`src/rtl/shape_vertex_gen_pkg.sv`:
```
// Shared types and local-vertex tables for the tangram vertex generator.
// Fixed-point widths mirror the project-wide constants header.
package shape_vertex_gen_pkg;

   localparam int INT_BITS       = 16;
   localparam int FLOAT_BITS     = 16;
   localparam int FLOAT_DCM_BITS = 14;
   localparam int LOC_W          = INT_BITS + 1;

   typedef enum logic [1:0] {TRI = 2'd0, SQUARE = 2'd1, PARA = 2'd2} shape_ty_e;
   typedef enum logic [1:0] {IDLE, ROT, EMIT, BBOX} svg_state_e;

   typedef struct packed {
      logic signed [LOC_W-1:0] u;
      logic signed [LOC_W-1:0] v;
   } local_vtx_t;

   function automatic logic [2:0] vtx_count(input shape_ty_e t);
      return (t == TRI) ? 3'd3 : 3'd4;
   endfunction

   // Local corners in emit order; one extra bit keeps -S representable for the parallelogram.
   function automatic local_vtx_t vtx_local(input shape_ty_e t, input logic [1:0] idx,
                                            input logic [INT_BITS-1:0] size);
      logic signed [LOC_W-1:0] s;
      local_vtx_t lv;
      s    = $signed({1'b0, size});
      lv.u = '0;
      lv.v = '0;
      case (idx)
         2'd1: lv.u = s;
         2'd2: begin
            if (t == SQUARE) lv.u = s;
            lv.v = s;
         end
         2'd3: begin
            if (t == PARA) lv.u = -s;
            lv.v = s;
         end
         default: ;
      endcase
      return lv;
   endfunction

endpackage

```
`src/rtl/vertex_rotate_fwd.sv`:
```
// Local->screen rotation: dx = floor(u*cos - v*sin), dy = floor(u*sin + v*cos) in pixels.
// STAGES-deep registered pipeline; the result is kept modulo 2^OUT_W since callers wrap anyway.
module vertex_rotate_fwd #(
   parameter int DATA_W = 17,
   parameter int COEF_W = 16,
   parameter int FRAC   = 14,
   parameter int OUT_W  = 16,
   parameter int STAGES = 2
) (
   input  logic                     clk,
   input  logic                     rst,
   input  logic                     vld_in,
   input  logic signed [DATA_W-1:0] u,
   input  logic signed [DATA_W-1:0] v,
   input  logic signed [COEF_W-1:0] sn,
   input  logic signed [COEF_W-1:0] cs,
   output logic                     vld_out,
   output logic signed [OUT_W-1:0]  dx,
   output logic signed [OUT_W-1:0]  dy
);

   localparam int PW = DATA_W + COEF_W + 1;

   function automatic logic signed [OUT_W-1:0] floor_wrap(input logic signed [PW-1:0] a);
      logic signed [PW-1:0] sh;
      sh = a >>> FRAC;
      return sh[OUT_W-1:0];
   endfunction

   logic signed [PW-1:0] dx_sum, dy_sum;
   logic signed [OUT_W-1:0] dx_p [STAGES];
   logic signed [OUT_W-1:0] dy_p [STAGES];
   logic [STAGES-1:0] vld_p;

   always_comb begin
      dx_sum = PW'(u) * PW'(cs) - PW'(v) * PW'(sn);
      dy_sum = PW'(u) * PW'(sn) + PW'(v) * PW'(cs);
   end

   // p0: multiply-add result; p1..: delay to the configured latency
   always_ff @(posedge clk) begin
      dx_p[0] <= floor_wrap(dx_sum);
      dy_p[0] <= floor_wrap(dy_sum);
      for (int i = 1; i < STAGES; i++) begin
         dx_p[i] <= dx_p[i-1];
         dy_p[i] <= dy_p[i-1];
      end
   end

   always_ff @(posedge clk) begin
      if (rst) begin
         vld_p <= '0;
      end else begin
         vld_p[0] <= vld_in;
         for (int i = 1; i < STAGES; i++) vld_p[i] <= vld_p[i-1];
      end
   end

   assign vld_out = vld_p[STAGES-1];
   assign dx      = dx_p[STAGES-1];
   assign dy      = dy_p[STAGES-1];

endmodule

```
`src/rtl/shape_vertex_gen.sv`:
```
// Streams the screen-space corners of one tangram piece, then pulses its bounding box.
// The first vertex is launched into the rotate pipe in the accept cycle to meet N+1+ROT_LAT.
module shape_vertex_gen
   import shape_vertex_gen_pkg::*;
#(
   parameter int ROT_LAT = 2
) (
   input  logic                         clk,
   input  logic                         rst,
   input  logic                         in_valid,
   output logic                         in_ready,
   input  logic [INT_BITS-1:0]          ty,
   input  logic signed [INT_BITS-1:0]   x0,
   input  logic signed [INT_BITS-1:0]   y0,
   input  logic [INT_BITS-1:0]          size,
   input  logic signed [FLOAT_BITS-1:0] sin,
   input  logic signed [FLOAT_BITS-1:0] cos,
   output logic                         vtx_valid,
   input  logic                         vtx_ready,
   output logic signed [INT_BITS-1:0]   vtx_x,
   output logic signed [INT_BITS-1:0]   vtx_y,
   output logic [1:0]                   vtx_idx,
   output logic                         vtx_last,
   output logic                         bbox_valid,
   output logic signed [INT_BITS-1:0]   bbox_xmin,
   output logic signed [INT_BITS-1:0]   bbox_xmax,
   output logic signed [INT_BITS-1:0]   bbox_ymin,
   output logic signed [INT_BITS-1:0]   bbox_ymax,
   output logic                         err
);

   svg_state_e state;
   shape_ty_e ty_r;
   logic signed [INT_BITS-1:0] x0_r, y0_r;
   logic [INT_BITS-1:0] size_r;
   logic signed [FLOAT_BITS-1:0] sin_r, cos_r;

   logic in_idle, ty_ok, rot_vld_in, rot_vld;
   logic [1:0] src_idx;
   local_vtx_t lv;
   logic signed [FLOAT_BITS-1:0] rot_sin, rot_cos;
   logic signed [INT_BITS-1:0] dx, dy, vx, vy;

   assign in_idle  = (state == IDLE);
   assign in_ready = in_idle;
   assign ty_ok    = (ty <= INT_BITS'(2));

   // While idle the pipe is fed straight from the ports so vertex 0 starts in the accept cycle.
   always_comb begin
      src_idx    = in_idle ? 2'd0 : vtx_idx + 2'd1;
      lv         = vtx_local(in_idle ? shape_ty_e'(ty[1:0]) : ty_r, src_idx,
                             in_idle ? size : size_r);
      rot_sin    = in_idle ? sin : sin_r;
      rot_cos    = in_idle ? cos : cos_r;
      rot_vld_in = (in_idle && in_valid && ty_ok) ||
                   (state == EMIT && vtx_ready && !vtx_last);
      vx         = x0_r + dx;
      vy         = y0_r + dy;
   end

   vertex_rotate_fwd #(
      .DATA_W(LOC_W),
      .COEF_W(FLOAT_BITS),
      .FRAC  (FLOAT_DCM_BITS),
      .OUT_W (INT_BITS),
      .STAGES(ROT_LAT)
   ) u_rot (
      .clk    (clk),
      .rst    (rst),
      .vld_in (rot_vld_in),
      .u      (lv.u),
      .v      (lv.v),
      .sn     (rot_sin),
      .cs     (rot_cos),
      .vld_out(rot_vld),
      .dx     (dx),
      .dy     (dy)
   );

   always_ff @(posedge clk) begin
      if (in_idle && in_valid) begin
         ty_r   <= shape_ty_e'(ty[1:0]);
         x0_r   <= x0;
         y0_r   <= y0;
         size_r <= size;
         sin_r  <= sin;
         cos_r  <= cos;
      end
   end

   always_ff @(posedge clk) begin
      if (rst) begin
         state      <= IDLE;
         vtx_valid  <= 1'b0;
         vtx_x      <= '0;
         vtx_y      <= '0;
         vtx_idx    <= '0;
         vtx_last   <= 1'b0;
         bbox_valid <= 1'b0;
         bbox_xmin  <= '0;
         bbox_xmax  <= '0;
         bbox_ymin  <= '0;
         bbox_ymax  <= '0;
         err        <= 1'b0;
      end else begin
         err        <= 1'b0;
         bbox_valid <= 1'b0;
         case (state)
            IDLE: if (in_valid) begin
               if (ty_ok) begin
                  vtx_idx <= 2'd0;
                  state   <= ROT;
               end else begin
                  err <= 1'b1;
               end
            end
            ROT: if (rot_vld) begin
               vtx_valid <= 1'b1;
               vtx_x     <= vx;
               vtx_y     <= vy;
               vtx_last  <= ({1'b0, vtx_idx} == vtx_count(ty_r) - 3'd1);
               state     <= EMIT;
            end
            EMIT: if (vtx_ready) begin
               vtx_valid <= 1'b0;
               vtx_last  <= 1'b0;
               // Vertex 0 seeds the extents so an all-negative shape is not clamped to 0.
               if (vtx_idx == 2'd0) begin
                  bbox_xmin <= vtx_x;
                  bbox_xmax <= vtx_x;
                  bbox_ymin <= vtx_y;
                  bbox_ymax <= vtx_y;
               end else begin
                  if (vtx_x < bbox_xmin) bbox_xmin <= vtx_x;
                  if (vtx_x > bbox_xmax) bbox_xmax <= vtx_x;
                  if (vtx_y < bbox_ymin) bbox_ymin <= vtx_y;
                  if (vtx_y > bbox_ymax) bbox_ymax <= vtx_y;
               end
               if (vtx_last) begin
                  bbox_valid <= 1'b1;
                  state      <= BBOX;
               end else begin
                  vtx_idx <= vtx_idx + 2'd1;
                  state   <= ROT;
               end
            end
            BBOX: state <= IDLE;
            default: state <= IDLE;
         endcase
      end
   end

endmodule

```
`config.mk`:
```
export PLATFORM = ihp-sg13g2
export DESIGN_NAME = shape_vertex_gen
export DESIGN_NICKNAME = d
export VERILOG_FILES = /design/src/rtl/shape_vertex_gen_pkg.sv /design/src/rtl/vertex_rotate_fwd.sv /design/src/rtl/shape_vertex_gen.sv
export SDC_FILE = /design/constraint.sdc
export NUM_CORES = 2
export LEC_CHECK = 0
export ABC_AREA = 0
export BUFFER_PORTS_ARGS = -buffer_cell sg13g2_buf_2
export CORE_AREA = 20 20 431 434
export DETAILED_ROUTE_END_ITERATION = 16
export DIE_AREA = 0 0 451 454
export PLACE_DENSITY_LB_ADDON = 0.12
export SLEW_MARGIN = 20
export SYNTH_ARGS = -nofsm -noshare
export SYNTH_HDL_FRONTEND = slang
export SYNTH_SLANG_ARGS = --single-unit
```
`constraint.sdc`:
```
create_clock -name clk -period 13.9 [get_ports clk]
set_input_delay 1.39 -clock clk [delete_from_list [all_inputs] [get_ports clk]]
set_output_delay 1.39 -clock clk [all_outputs]
set_load 0.1 [all_outputs]
```
Word level (Yosys, flattened, before mapping):

Memories as Yosys holds them, arrays and structs flattened.
Cells that the tools add are included.

* latch bits: 0
* memories: 2
* input bits: 100
* memory bits (read-only): 0
* logic and storage cells: 117
* memory bits (writable): 64
* output and inout bits: 103
* register bits after elaboration: 188

Memory list
* u_rot.dx_p: words 2, width 16, read ports 2, clocked after Yosys merged registers in 0, wr ports 2, RTL line vertex_rotate_fwd.sv:31 `logic signed [OUT_W-1:0] dx_p [STAGES];`
* u_rot.dy_p: words 2, width 16, read ports 2, clocked after Yosys merged registers in 0, wr ports 2, RTL line vertex_rotate_fwd.sv:32 `logic signed [OUT_W-1:0] dy_p [STAGES];`

* shift operators: 0
* $lt $le $gt $ge: 5
* eq/ne operators: 14
* reduce and logical (&&, ||, !) cells: 26
* bitwise gates (word level): 4
* muxes and demuxes: 36
* $add $sub $neg: 7
* multiply operators: 4
* div/mod/pow operators: 0

Operators by type and width (number)
* $mux 16: 13
* $mul 17x16->30: 4
* $pmux 17 s3: 1
* $add 16x16->16: 2
* $gt 16x16->1: 2
* $lt 16x16->1: 2
* $add 30x30->30: 1
* $sub 30x30->30: 1
* $mux 2: 11
* $mux 17: 1
* $neg 16->17: 1
* $le 16x2->1 const B: 1
* $reduce_and 3->1: 5
* $reduce_bool 2->1: 6
* $eq 2x2->1 const B: 5
* $pmux 2 s4: 1
* $eq 2x1->1 const B: 3
* $logic_not 2->1: 3
* $ne 2x2->1 const B: 3
* $reduce_or 3->1: 2
* $mux 1: 5
* $reduce_and 5->1: 1
* $logic_and 1x1->1: 4
* $ne 2x1->1 const B: 2
* other kinds (12): 16

Logic depth before layout (Yosys ltp):

* word-level depth: 7
* depth in mapped cells: 54

Hierarchy:

A second synthesis with hierarchy kept.

* cell total of the unflattened synthesis: 11064
* area, all modules: 122554.6 µm²

Modules (own cells, without submodules)
* vertex_rotate_fwd: cells an instance 9800, sequential area each 3233.3 µm², area each 101867.3 µm², times used 1
* shape_vertex_gen: cells an instance 1264, sequential area each 9111.9 µm², area each 20687.2 µm², times used 1

Worst setup path before layout:

OpenSTA, ideal clock, no wires.

* path type: input-to-reg
* from: input port size[1]
* to: memory u_rot.dy_p[0][15]
* path slack: 7.299 ns
* arrival: 6.477 ns
* cell stages on the path: 49
* buffers on the path: 12
* required time: 13.776 ns
* cell sequence: nor4_2 a21oi_1 buf_16 or4_1 buf_4 buf_8 mux2_1 buf_8 and2_1 buf_2 nor2_2 xnor2_1 xor2_1 xnor2_1 and3_1 buf_1 nor2_1 a221oi_1 (+13 left out) o21ai_1 a21oi_2 o21ai_1 buf_4 a21oi_2 or2_2 a22oi_1 o21ai_1 o21ai_1 a21oi_2 o21ai_1 buf_4 and3_1 o21ai_1 buf_2 a21oi_2 o21ai_1 xnor2_1

RTL lines
* start: declaration: RTL line shape_vertex_gen.sv:15 `input logic [INT_BITS-1:0] size,`
* end: declaration: RTL line vertex_rotate_fwd.sv:32

==> metrics.md <==
| Metric | Value |
|---|---|
| Outcome | `complete, no violations` |
| Setup Buffers After CTS | `0` |
| Most frequent cells after synthesis | `xnor2_1, nand2_1, nor2_1` |
| Net total in the final layout | `10700` |
| Ranking of synthesized cells by area | `xnor2_1, dfrbpq_1, nand2_1, nor2_1, o21ai_1` |
| # fillers | `9067` |
| Sum Neg Setup Slack | `0 ps` |
| Least-Margin Pin Slew | `1190 ps` |
| Insertion delay to the later sink of the worst-skew pair | `290 ps` |
| CP Class | `input pin to flop` |
| # setup viols final | `0` |
| CTS Hold Bufs | `0` |
| TritonCTS clock tree | `built` |
| Remaining Overflow, GRT | `0` |
| FP Rows | `108` |
| FF+latch area | `12300 um^2` |
| Highest Clock Rate | `~0.12 GHz` |
| Clk slew on worst S/H paths | `20 ps` |
| Worst Hold Depth | `0` |
| Via count | `~73000` |
| CTS resizes | `0` |
| Clock Tree Buf Depth | `3` |
| Switching Fraction | `0.293` |
| Worst path required time | `~14000 ps` |
| CP max-delay cell | `a221oi_1` |
| Area delta synth->final | `-0.753%` |
| All-Layer GR Usage | `0.203` |
| Final Hold Fails | `0` |
| Metal2 Wirelength | `129 mm` |
| RSZ-0062 raised after global routing | `no` |
| Remaining antenna violation count | `0` |
| Power Density | `22.0 nW/um^2` |
| Iteration-0 DRC Markers | `between 6000 and 7000` |
| Metal3 Routed Length | `about 150 mm` |
| N_taps | `0` |
| Area leader, netlist | `xnor2_1` |
| Chip Width | `451 um` |
| Post-layout utilization of the core | `0.694` |
| Largest net degree at the start of global routing | `9` |
| Routed wire per std cell | `31.7 um` |
| CTS Sinks | `252` |
| Maxcap violations | `0` |
| Internal | `1.80 mW` |
| CTS root buffer | `buf_16` |
| R2R cell count | `41` |
| Most used cell, CP | `o21ai_1` |
| Critical Path Max Stage Delay | `610 ps` |
| First-pass GRT wire length | `484 mm` |
| Diode count | `0` |
| Cell count after synthesis | `10700` |
| Share of the synthesized area in the top cell type | `0.194` |
| Initial core utilization | `0.699` |
| Hold Path Class | `flop to flop` |
| Post-DP HPWL | `286 mm` |
| Post-Route WL | `336 mm` |
| Worst Skew | `20.0 ps` |
| Vias per cell | `approximately 7` |
| GP Congestion | `0.680` |
| Synth Register Bits | `between 200 and 300` |
| DR DRC count | `0` |
| CP Max Fanout | `8` |
| Most common cell in the synthesized netlist | `xnor2_1` |
| Comb power frac | `0.287` |
| Die span in y | `454 um` |
| Clock share of power | `0.264` |
| PortBufs | `202` |
| Sequential area share after synthesis | `0.105` |
| Die Footprint | `205000 um^2` |
| Worst setup EP type | `flop` |
| Sequential Power Share | `0.449` |
| Synth Cell Area | `117000 um^2` |
| Synth warnings | `1` |
| Worst hold slack | `about 190 ps` |
| Share of layout cells above drive strength 1 | `0.0301` |
| Slew headroom | `0.527` |
| Core Region | `168000 um^2` |
| 1st-pass router iterations | `5` |
| Final Slew Violations | `0` |
| Worst Path Arrival | `around 8400 ps` |
| Final worst path period need | `8260 ps` |
| Pleak | `about 3700 nW` |
| H-tree Lvls | `3` |
| Syn_area_per_cell | `approximately 11 um^2` |
| # IOs | `203` |
| Top_reg_cell synth | `dfrbpq_1` |
| Multi-input gate area | `between 90000 and 100000 um^2` |
| Total CTS buffers | `41` |
| Netlist cell types | `44` |
| Startpoint Class | `input pin` |
| Initial antenna violation count | `1` |
| Vias in the first global route | `around 65000` |
| Worst VDD drop | `1.04 mV` |
| Wire length on Metal4 | `43.6 mm` |
| P_sw | `749 uW` |
| Final period util | `0.594` |
| Max-fanout violation count | `0` |
[final cells by class]
cell class | count | share of cell area
multi-input combinational | 8892 | 0.791
sequential | 252 | 0.106
timing repair buffer | 828 | 0.0548
clock buffer | 42 | 0.0162
inverter | 335 | 0.0158
tie | 252 | 0.0157
clock inverter | 1 | 0.0000468
[routing by layer]
layer / GRT usage / share of wire / up-vias
Metal1: - / - / 34600
Metal4: 0.0346 / 0.13 / 688
Metal5: 0.0209 / 0.041 / -
Metal2: 0.422 / 0.38 / 32200
Metal3: 0.342 / 0.45 / 5334
[worst paths after layout]
path                     start                end  slack (ps)
max                    size[1]  u_rot.dy_p[0][15]        5640
min          u_rot.dy_p[0][14]  u_rot.dy_p[0][30]         190
max reg2reg           state[1]  u_rot.dy_p[0][15]        5890
min reg2reg  u_rot.dy_p[0][14]  u_rot.dy_p[0][30]         190
[cells by family (layout without fill, tap and decap cells)]
family          after synthesis  after routing  synth area share
other cells                   1            252         0.0000619
buf+inv                    1538           1206             0.109
simple gates               4231           4231             0.296
flops                       252            252             0.105
mux                         173            173            0.0268
xor+xnor                   2079           2079             0.258
compound gates             2409           2409             0.205
[flip-flops by register name, indices dropped and copies added, names as in the netlist]
| register | cells |
|---|---|
| bbox_valid | 1 |
| bbox_xmax | 16 |
| bbox_xmin | 16 |
| bbox_ymax | 16 |
| bbox_ymin | 16 |
| cos_r | 16 |
| err | 1 |
| sin_r | 16 |
| size_r | 16 |
| state | 2 |
| ty_r | 2 |
| u_rot.dx_p | 32 |
| u_rot.dy_p | 32 |
| u_rot.vld_p | 2 |
| vtx_idx | 2 |
| vtx_last | 1 |
| vtx_valid | 1 |
| vtx_x | 16 |
| vtx_y | 16 |
| x0_r | 16 |
| y0_r | 16 |
[metrics by stage]
| stage | power, mW | instances | area (um^2) | worst slack (ps) |
|---|---|---|---|---|
| floorplan | 1.69 | 10900 | 119000 | 7300 |
| global route | 2.65 | 10600 | 116000 | 5110 |
| CTS | 2.54 | 10600 | 116000 | 5970 |
| finish | 2.56 | 10600 | 116000 | 5640 |
| detailed placement | 1.86 | 10600 | 114000 | 5580 |
| global placement | 1.84 | 10600 | 114000 | 5740 |
[power groups by stage]
stage,clock [mW],combinational [mW],sequential (mW)
after floorplan,0,0.566,1.13
after global placement,0,0.692,1.15
after detailed placement,0,0.711,1.15
after CTS,0.675,0.716,1.15
after global routing,0.702,0.794,1.15
final,0.676,0.734,1.15
[critical path: cells and delay by family]
kind	cells	cell delay [ps]
AO/OA/AOI/OAI	24	4120
XOR/XNOR	2	450
buffers and inverters	1	70
AND/OR/NAND/NOR	11	2360
[cell usage in the layout (no fill, tap or decap), types with 2 or more instances in the layout]
| master | n |
|---|---|
| buf_2 | 202 |
| nand4_1 | 88 |
| a21oi_2 | 17 |
| or2_1 | 104 |
| nor2_1 | 1275 |
| nor2_2 | 12 |
| mux2_2 | 2 |
| a21oi_1 | 867 |
| or4_1 | 17 |
| or3_1 | 52 |
| nor4_1 | 79 |
| nand3b_1 | 27 |
| nor3_2 | 7 |
| nor3_1 | 156 |
| nand3_1 | 213 |
| dfrbpq_1 | 252 |
| a221oi_1 | 147 |
| and4_1 | 31 |
| nor2b_1 | 179 |
| o21ai_1 | 944 |
| nand2b_2 | 3 |
| and3_1 | 44 |
| nor4_2 | 19 |
| nand2_1 | 1499 |
| buf_1 | 626 |
| inv_2 | 8 |
| nand2b_1 | 259 |
| a22oi_1 | 179 |
| a21o_1 | 255 |
| inv_1 | 327 |
| tiehi | 252 |
| mux2_1 | 171 |
| buf_16 | 41 |
| xnor2_1 | 1570 |
| xor2_1 | 509 |
| and2_1 | 161 |
| or2_2 | 2 |
Note: power is estimated with default switching activity, not from simulation.
